### src/rtl/fetch_stage.sv
`default_nettype none
// ============================================================================
// Module   : fetch_stage
// Brief    : RV32I instruction-fetch stage with the IF/ID pipeline register.
//            Holds the PC, drives the instruction-memory address, and latches
//            the fetched word, its PC and PC+4. Honours stall, flush and
//            redirect requests; flags misaligned redirect targets.
// Revision : 1.0 - initial release
// ============================================================================
module fetch_stage #(
  parameter logic [31:0] RESET_PC  = 32'h0000_0000,
  parameter logic [31:0] NOP_INSTR = 32'h0000_0013
) (
  input  logic        clk,
  input  logic        rst,
  input  logic        stall,
  input  logic        flush,
  input  logic        redirect_valid,
  input  logic [31:0] redirect_pc,
  output logic [31:0] imem_addr,
  input  logic [31:0] imem_rdata,
  output logic [31:0] if_id_instr,
  output logic [6:0]  if_id_opcode,
  output logic [31:0] if_id_pc,
  output logic [31:0] if_id_pc_plus4,
  output logic        if_id_valid,
  output logic        misalign
);

  logic [31:0] pc;
  logic [31:0] pc_next_seq;

  // Sequential successor of the current PC; wraps modulo 2^32.
  always_comb begin
    pc_next_seq = pc + 32'd4;
  end

  // PC and IF/ID register update: rst > redirect > flush > stall > advance.
  // A bubble only replaces instr/valid; the pc fields keep their old values.
  always_ff @(posedge clk) begin
    if (rst) begin
      pc             <= RESET_PC;
      if_id_instr    <= NOP_INSTR;
      if_id_pc       <= 32'd0;
      if_id_pc_plus4 <= 32'd4;
      if_id_valid    <= 1'b0;
    end else if (redirect_valid) begin
      // The low bits are dropped so imem_addr stays word aligned.
      pc          <= {redirect_pc[31:2], 2'b00};
      if_id_instr <= NOP_INSTR;
      if_id_valid <= 1'b0;
    end else if (flush) begin
      if (!stall) begin
        pc <= pc_next_seq;
      end
      if_id_instr <= NOP_INSTR;
      if_id_valid <= 1'b0;
    end else if (!stall) begin
      pc             <= pc_next_seq;
      if_id_instr    <= imem_rdata;
      if_id_pc       <= pc;
      if_id_pc_plus4 <= pc_next_seq;
      if_id_valid    <= 1'b1;
    end
  end

  // Sticky misaligned-target flag; cleared only by reset, never blocks fetch.
  always_ff @(posedge clk) begin
    if (rst) begin
      misalign <= 1'b0;
    end else if (redirect_valid && (redirect_pc[1:0] != 2'b00)) begin
      misalign <= 1'b1;
    end
  end

  // The memory address is the PC register itself; the opcode is a pure slice.
  always_comb begin
    imem_addr    = pc;
    if_id_opcode = if_id_instr[6:0];
  end

endmodule
`default_nettype wire

### config.mk
export PLATFORM = ihp-sg13g2
export DESIGN_NAME = fetch_stage
export DESIGN_NICKNAME = d
export VERILOG_FILES = /design/src/rtl/fetch_stage.sv
export SDC_FILE = /design/constraint.sdc
export NUM_CORES = 1
export LEC_CHECK = 0
export ABC_AREA = 0
export BUFFER_PORTS_ARGS = -buffer_cell sg13g2_buf_2
export CORE_MARGIN = 25
export CORE_UTILIZATION = 48
export CTS_CLUSTER_SIZE = 4
export DETAILED_ROUTE_END_ITERATION = 6
export PLACE_DENSITY = 0.79
export SLEW_MARGIN = 25
export SYNTH_ARGS = -nofsm -noshare
export SYNTH_HDL_FRONTEND = slang
export SYNTH_SLANG_ARGS = --single-unit
### constraint.sdc
create_clock -name clk -period 1.35 [get_ports clk]
set_clock_uncertainty 0.05 [all_clocks]
set_input_delay 0.27 -clock clk [delete_from_list [all_inputs] [get_ports clk]]
set_output_delay 0.27 -clock clk [all_outputs]
set_load 0.01 [all_outputs]
Word-level counts from Yosys, hierarchy flattened
Index checks and enable logic that the tools add are counted.
- register bits after elaboration: 130
- bits of input ports: 69
- add/sub/neg operators: 1
- equality and inequality tests: 1
- multiplexer cells: 2
- bitwise gates (word level): 3
- reduce and logical (&&, ||, !) cells: 5
- operators with widths (cell ; number):
    32-bit two-way mux ; 2
    32-bit by 3-bit adder with 32-bit output (second input constant) ; 1
    1-bit NOT ; 3
    3-bit AND reduction ; 1
    3-bit OR reduction ; 1
    2-bit by 1-bit inequality test with 1-bit output (second input constant) ; 1
    2-bit nonzero test ; 1
    2-bit OR reduction ; 1
    1-bit logical AND ; 1

Logic depth before layout (Yosys ltp)
Gate-level depths: netlist of the first run.
- word-level depth: 3
- depth in mapped cells: 8
- mapped depth without buffers: 5

Worst setup path before layout of the first run
OpenSTA, ideal clock, no wires.
- path type: register -> register
- start point: register pc[4] (netlist: imem_addr[4])
- end point: register if_id_pc_plus4[31]
- library setup time: 0.122 ns
- data arrival time: 1.142 ns
- data required time: 1.178 ns
- slack: 0.036 ns
- cell stages (with the launch flop): 8
- buffers on the path: 2
- clock period less this slack: 1.314 ns
- cells stage by stage: dfrbpq_1 -> buf_16 -> nand3_1 -> buf_4 -> nor4_2 -> nand4_1 -> xor2_1 -> a21oi_2
- word-level cells in the longest chain between the ends: 1
- ends and longest elaborated chain (what ; line ; text):
    start, declared ; 30 ; logic [31:0] pc;
    start signal, assigned ; 49 ; pc <= {redirect_pc[31:2], 2'b00};
    start signal, assigned ; 54 ; pc <= pc_next_seq;
    start signal, assigned ; 59 ; pc <= pc_next_seq;
    32-bit by 3-bit adder with 32-bit output ; 35 ; pc_next_seq = pc + 32'd4;
    end signal, assigned ; 62 ; if_id_pc_plus4 <= pc_next_seq;
    end, declared ; 25 ; output logic [31:0] if_id_pc_plus4,
Every way passes these cells.
A chain may end at the register's enable or synchronous reset.

Worst setup path in the final report of the first run
- start point: register pc[14] (netlist: imem_addr[14])
- end point: register pc[28] (netlist: imem_addr[28])
- word-level cells in the longest chain between the ends: 3
- ends and longest elaborated chain (what ; line ; text):
    32-bit by 3-bit adder with 32-bit output ; 35 ;
    32-bit two-way mux ; 53, 58 ;
    32-bit two-way mux ; 47 ; end else if (redirect_valid) begin
Every way passes these cells. The select of a mux whose other input is x is not followed.

==> results.tsv, run 1 <==
stage	metric	value	unit
timing	fin_ws	0.0151	ns
power_and_ir_drop	p_leak	0.565	uW
timing	finalHoldViolCount	0	
finish	areaGrowthSynthToFinish	39.3	%
timing	tns	0	ns
worst_setup_path	critical_path.max_stage_delay	0.20	ns
grt	first_global_vias	5921	
worst_setup_path	reg2reg_depth	7	
worst_setup_path	path_buf_inv	2	
grt	grt_first_pass_wirelength	42.4	mm
power_and_ir_drop	power_density	671	nW/um^2
worst_setup_path	crit_end	imem_addr[28]	
floorplan	die_area	41900	um^2
job	drv_cap	0	
grt	gr-total-overflow	0	
status	violations	max-fanout violations	
drt	wl_per_cell	25.9	um
clock_network	clockBufferDepth	3	
synthesis	ys_ff_latch	124	
worst_setup_path	crit_family	simple AND/OR/NAND/NOR gates	
placement	gp_congestion	0.533	
worst_setup_path	path_cells	buf_8, nand4_1, nor4_2, buf_4, nand4_1, xor2_1, a21oi_1	
worst_setup_path	endpoint_kind	flip-flop	
worst_setup_path	cp-start-kind	flip-flop	
drt	postRouteAntennaNets	0	
synthesis	synthesis.instances	690	
synthesis	synth.top_cells.by_area	dfrbpq_1 53%, nand2_1 9.0%, a21oi_1 8.5%	
drt	drtIter0Drc	345	
status	outcome	finished with violations	
synthesis	avgSynthCellArea	16.7	um^2
clock_network	cts_tree	built	
timing	grt_setup_unrepaired	true	
timing	drv_fanout	1	
finish	fillers	1127	
drt	drc	0	
clock_network	clock-sinks	124	
synthesis	ys.flop_type	dfrbpq_1	
worst_setup_path	crit_fanout	7	
finish	diodes	0	
synthesis	syn_area	11500	um^2
timing	max_slew_margin	0.857	
clock_network	cts-root-buf	buf_8	
clock_network	cts.clk_slew.worst_paths	0.02	ns
drt	viasPerCell	5.25	
timing	drv_slew	0	
drt	vias	5851	
floorplan	start_util	0.493	
worst_setup_path	crit_path_top_delay_cell	dfrbpq_2	
worst_setup_path	rr_endpoint	imem_addr[28]	
hold_path	whs_path_depth	3	
grt	grt_max_degree	17	
clock_network	htreeDepth	5	
worst_setup_path	critical_path_arrival	1.52	ns
finish	nNetsFinal	1182	
timing	fin_crit	1.33	ns
synthesis	synth.distinct_cells	32	
worst_setup_path	path_class	flip-flop to flip-flop	
grt	antenna_found_initial	0	
hold_path	min_path_type	input pin to flip-flop	
floorplan	tapCellCount	0	
floorplan	dieHeight	205	um
synthesis	synth_top_area_cell	dfrbpq_1	
finish	drive_above_1_share	0.266	
worst_setup_path	rr_startpoint	imem_addr[14]	
timing	fmax	749	MHz
power_and_ir_drop	ir_drop	0.0197	V
synthesis	yosysWarnings	1	
floorplan	row_count	40	
grt	grt_usage	0.0897	
clock_network	cts_made_buffers	49	
worst_setup_path	path_common_cell	nand4_1	
timing	setup_violations	0	
clock_network	clk_latency	0.37	ns
timing	whs	0.0332	ns
floorplan	die_width	205	um
placement	dp_slack	-0.0748	ns
worst_setup_path	cp.required	1.54	ns
clock_network	holdBufCountCts	0	
worst_setup_path	worstSetupPathDepth	7	
synthesis	seq_area_frac_synth	0.529	
drt	drt_wl_total	28.9	mm
floorplan	coreArea	23300	um^2
synthesis	yosys.area.top_type_share	0.529	
timing	tightest_slew	0.358	ns
timing	fin_crit_sh	0.989	
worst_setup_path	r2r_setup_slack	0.02	ns
floorplan	num_io_pins	206	
drt	drtPass1Iterations	4	
worst_setup_path	critical_path.startpoint	imem_addr[14]	
placement	port_buffers	199	
placement	dpl.hpwl	23.3	mm
## how the worst min path moves through the flow
stage                        from  slack, ns                 end
2_1_floorplan  if_id_pc_plus4[22]       0.24  if_id_pc_plus4[22]
3_3_place_gp   if_id_pc_plus4[22]       0.23  if_id_pc_plus4[22]
3_5_place_dp   if_id_pc_plus4[22]       0.24  if_id_pc_plus4[22]
4_1_cts             imem_rdata[5]      0.007      if_id_instr[5]
5_1_grt            imem_rdata[28]      0.006     if_id_instr[28]
6_report           redirect_pc[4]       0.03        imem_addr[4]
## tightest hold or removal path, cell delays in order
cell and delay (ns):
buf_2 0.06, nand2_1 0.03, a21oi_1 0.05
## synthesized netlist by cell type, drive strengths merged, types with 2 or more instances
cell type / n
and4: 2
nand3: 16
xor2: 25
or2: 5
nor2: 23
xnor2: 30
o21ai: 47
inv: 11
or3: 3
nor4: 15
mux2: 3
nor3: 21
and3: 3
and2: 4
nand4: 15
a21oi: 112
nand2: 143
buf: 82
dfrbpq: 124
## kinds of logic after synthesis
family,share of synthesized area
XOR/XNOR,0.0695
AND/OR/NAND/NOR,0.186
other,0.00126
AO/OA/AOI/OAI,0.129
buffers and inverters,0.0819
multiplexers,0.00474
flip-flops,0.529
## cells in the final DEF, fill, tap and decap left out, types with 4 or more instances in the layout
| cell type | instances |
|---|---|
| nand4_1 | 15 |
| nand3_1 | 16 |
| buf_2 | 216 |
| dfrbpq_2 | 6 |
| buf_8 | 39 |
| nor2_1 | 23 |
| a21oi_2 | 4 |
| o21ai_1 | 47 |
| nor4_1 | 9 |
| nor4_2 | 6 |
| xor2_1 | 25 |
| nor3_1 | 21 |
| or2_1 | 5 |
| a21oi_1 | 108 |
| buf_16 | 16 |
| nand2_1 | 140 |
| tiehi | 124 |
| buf_1 | 97 |
| and2_1 | 4 |
| inv_1 | 15 |
| buf_4 | 7 |
| xnor2_1 | 30 |
| tielo | 6 |
| dfrbpq_1 | 118 |
## flip-flops by register name, summed over array words and instances (netlist names)
signal and count:
if_id_instr 32, if_id_pc 30, if_id_pc_plus4 30, if_id_valid 1, imem_addr 30, misalign 1
## routing by layer
metal   global-route usage  up-vias  routed length (um)
Metal1                   -     3115                   -
Metal2               0.235     2608               16000
Metal3               0.134      126               12000
Metal4            0.000944        2                 859
Metal5                   0        -                   2
## cell type report
type / count / area [um^2] / area share
tie cells: 130 / 943 / 0.0589
flip-flops and latches: 124 / 6090 / 0.380
clock buffers: 49 / 1500 / 0.0939
repair buffers: 326 / 2910 / 0.182
multi-input cells: 471 / 4490 / 0.280
inverters: 11 / 59.9 / 0.00374
clock inverters: 4 / 21.8 / 0.00136
## through the flow
| stage | instance area [um^2] | power, uW | utilization | cells |
|---|---|---|---|---|
| finish | 16000 | 10700 | 0.687 | 1115 |
| floorplan | 12400 | 5580 | - | 818 |
| CTS | 15900 | 10800 | 0.682 | 1105 |
| global placement | 14300 | 5830 | 0.615 | 1050 |
| global route | 16000 | 11000 | 0.687 | 1115 |
| detailed placement | 14300 | 5850 | 0.615 | 1050 |
## repair_timing
item,CTS,global route
pin swaps,2,12
gates cloned,0,0
resized for setup,1,13
setup buffers,2,10
endpoints found under the setup margin,12,22
## report_power, final
group / switching [uW] / internal [uW] / total [uW]
clock: 1390 / 3510 / 4900
sequential: 62.5 / 5130 / 5190
combinational: 379 / 265 / 644
total: 1830 / 8910 / 10700
Note: power is estimated with default switching activity, not from simulation.
==> run 2, diff against run 1 <==
--- a/config.mk
+++ b/config.mk
@@ -11,7 +11,9 @@
 export CORE_UTILIZATION = 48
 export CTS_CLUSTER_SIZE = 4
 export DETAILED_ROUTE_END_ITERATION = 6
+export HOLD_SLACK_MARGIN = 0.1
 export PLACE_DENSITY = 0.79
+export SETUP_SLACK_MARGIN = 0.1
 export SLEW_MARGIN = 25
 export SYNTH_ARGS = -nofsm -noshare
 export SYNTH_HDL_FRONTEND = slang
==> run 2 against run 1 <==
The flow still finishes with violations (max-fanout violations); sequential share of layout area shrank 3.5 points; clock-buffer cell count grew 2; power grew 2.6%; highest routed layer unchanged; non-clock buffer count grew 78.
==> results.tsv, run 2 (synthesized netlist as in run 1, its figures left out) <==
stage	metric	value	unit	change
timing	drv_fanout	1		unchanged
floorplan	num_io_pins	206		unchanged
placement	gp_congestion	0.539		+1.1%
clock_network	cts-root-buf	buf_8		
finish	areaGrowthSynthToFinish	53.6	%	
floorplan	die_area	41900	um^2	unchanged
clock_network	clockBufferDepth	3		unchanged
drt	postRouteAntennaNets	0		unchanged
worst_setup_path	critical_path_arrival	1.53	ns	about the same
worst_setup_path	crit_path_top_delay_cell	dfrbpq_2		
drt	wl_metal4	2.98	mm	+250%
floorplan	dieHeight	205	um	unchanged
timing	setup_violations	0		unchanged
finish	largest_reg_flops	32		unchanged
drt	vias	6833		+17%
timing	max_slew_margin	0.894		+0.0370
timing	fin_crit_sh	0.997		+0.00826
placement	port_buffers	199		unchanged
finish	diodes	0		unchanged
worst_setup_path	endpoint_kind	flip-flop		
grt	antenna_found_initial	0		unchanged
clock_network	cts_tree	built		
finish	regArea	6090	um^2	about the same
worst_setup_path	rr_startpoint	imem_addr[6]		
drt	wl_metal2	18.6	mm	+16%
timing	drv_slew	0		unchanged
timing	fmax	743	MHz	-0.83%
finish	finalNonFillerCells	1195		+7.2%
drt	wl_per_cell	29.0	um	+12%
worst_setup_path	rr_endpoint	imem_addr[21]		
power_and_ir_drop	finalPower	11000	uW	+2.6%
hold_path	holdPathEnd	if_id_instr[30]		
grt	gr-total-overflow	0		unchanged
worst_setup_path	crit_family	simple AND/OR/NAND/NOR gates		
finish	final_common_cell	buf_2		
grt	grt_usage	0.100		+0.0102
worst_setup_path	critical_path.max_stage_delay	0.19	ns	about the same
worst_setup_path	crit_fanout	6		-1
worst_setup_path	cp.required	1.53	ns	about the same
finish	layout_common_cells	226 x buf_2, 139 x nand2_1, 124 x tiehi, 115 x dfrbpq_1, 106 x a21oi_1		
power_and_ir_drop	power_density	624	nW/um^2	-7.0%
hold_path	worstHoldStart	flush		
timing	finalHoldViolCount	0		unchanged
timing	fin_crit	1.35	ns	+0.0112 ns
drt	drc	0		unchanged
worst_setup_path	cp-start-kind	flip-flop		
placement	dpl.hpwl	23.0	mm	-1.1%
placement	place_inst	1051		+0.095%
floorplan	coreArea	23300	um^2	unchanged
timing	whs	0.143	ns	+0.110 ns
drt	viasPerCell	5.72		+9.0%
job	drv_cap	0		unchanged
timing	tns	0	ns	unchanged
finish	fillers	886		-21%
floorplan	row_count	40		unchanged
hold_path	whs_path_depth	3		unchanged
hold_path	min_path_type	input pin to flip-flop		
clock_network	cts_made_buffers	49		unchanged
clock_network	cts.clk_slew.worst_paths	0.03	ns	about the same
worst_setup_path	path_cells	nand3_1, buf_4, buf_1, nor3_2, nand4_1, xor2_1, a21oi_1		
grt	grt_max_degree	17		unchanged
timing	tightest_slew	0.265	ns	-0.0927 ns
clock_network	htreeDepth	5		unchanged
timing	grt_setup_unrepaired	true		
floorplan	tapCellCount	0		unchanged
worst_setup_path	r2r_setup_slack	0.004	ns	about the same
worst_setup_path	reg2reg_depth	7		unchanged
grt	first_global_vias	6412		+8.3%
worst_setup_path	path_buf_inv	2		unchanged
finish	top_register	if_id_instr		
drt	drt_wl_total	34.7	mm	+20%
finish	nNetsFinal	1260		+6.6%
power_and_ir_drop	p_leak	0.525	uW	-7.1%
floorplan	die_width	205	um	unchanged
drt	drtIter0Drc	606		+76%
drt	drtPass1Iterations	6		+2
clock_network	clock-sinks	124		unchanged
power_and_ir_drop	ir_drop	0.00893	V	-55%
grt	grt_first_pass_wirelength	47.1	mm	+11%
floorplan	start_util	0.493		unchanged
finish	multi_input_area	4650	um^2	+3.6%
clock_network	clk_latency	0.37	ns	about the same
status	violations	max-fanout violations		
worst_setup_path	path_class	flip-flop to flip-flop		
finish	drive_above_1_share	0.289		+0.0223
status	outcome	finished with violations		
drt	wl_metal3	13.1	mm	+8.5%
-- run 2: changes by cell type in the layout (fill, tap and decap cells not counted), sizes merged --
cell,delta
dlygate4sd3,+66
buf,+14
-- run 2: worst max-delay path by stage --
stage	from	cells past startpoint	endpoint	slack, ns
2_1_floorplan	imem_addr[24]	8	if_id_pc_plus4[31]	0.08
3_3_place_gp	stall	6	imem_addr[30]	-0.08
6_report	imem_addr[6]	7	imem_addr[21]	0.004
4_1_cts	imem_addr[9]	8	if_id_pc_plus4[28]	0.03
5_1_grt	imem_addr[6]	8	imem_addr[28]	-0.09
3_5_place_dp	stall	6	imem_addr[30]	-0.09
-- run 2: report_power, final --
group	total, uW	switching [uW]	internal, uW
Clock	4990	1460	3530
Combinational	830	446	384
Sequential	5190	61.9	5130
-- run 2: worst reg2reg max path, stage delays in order (launching register included) --
cell,delay (ns)
dfrbpq_2,0.19
nand3_1,0.11
buf_4,0.12
buf_1,0.14
nor3_2,0.17
nand4_1,0.18
xor2_1,0.15
a21oi_1,0.10
-- run 2: what timing repair did --
action	CTS	global route
pin swaps	33	33
setup buffers	8	15
endpoints found under the setup margin	36	53
hold buffers	64	2
hold endpoints to repair	62	2
resized for setup	24	44
-- run 2: cell type report --
cell class | instances | share of cell area
repair buffers | 404 | 0.248
inverters | 11 | 0.00339
clock buffers | 51 | 0.0860
flip-flops and latches | 124 | 0.345
clock inverters | 4 | 0.00123
tie cells | 130 | 0.0534
multi-input cells | 471 | 0.263
-- run 2: layer usage --
metal   up-vias  GRT usage  part of all wire
Metal3      353      0.139              0.38
Metal4        7    0.00567             0.086
Metal1     3282          -                 -
Metal5        -          0            0.0019
Metal2     3191      0.271              0.54
-- run 2: through the flow --
| step | worst slack, ns | instance area [um^2] | utilization |
|---|---|---|---|
| detailed placement | -0.0870 | 14400 | 0.617 |
| global placement | -0.0815 | 14400 | 0.617 |
| CTS | 0.0296 | 17200 | 0.739 |
| global route | -0.0926 | 17700 | 0.758 |
| floorplan | 0.0828 | 12500 | - |
| finish | 0.00394 | 17700 | 0.758 |
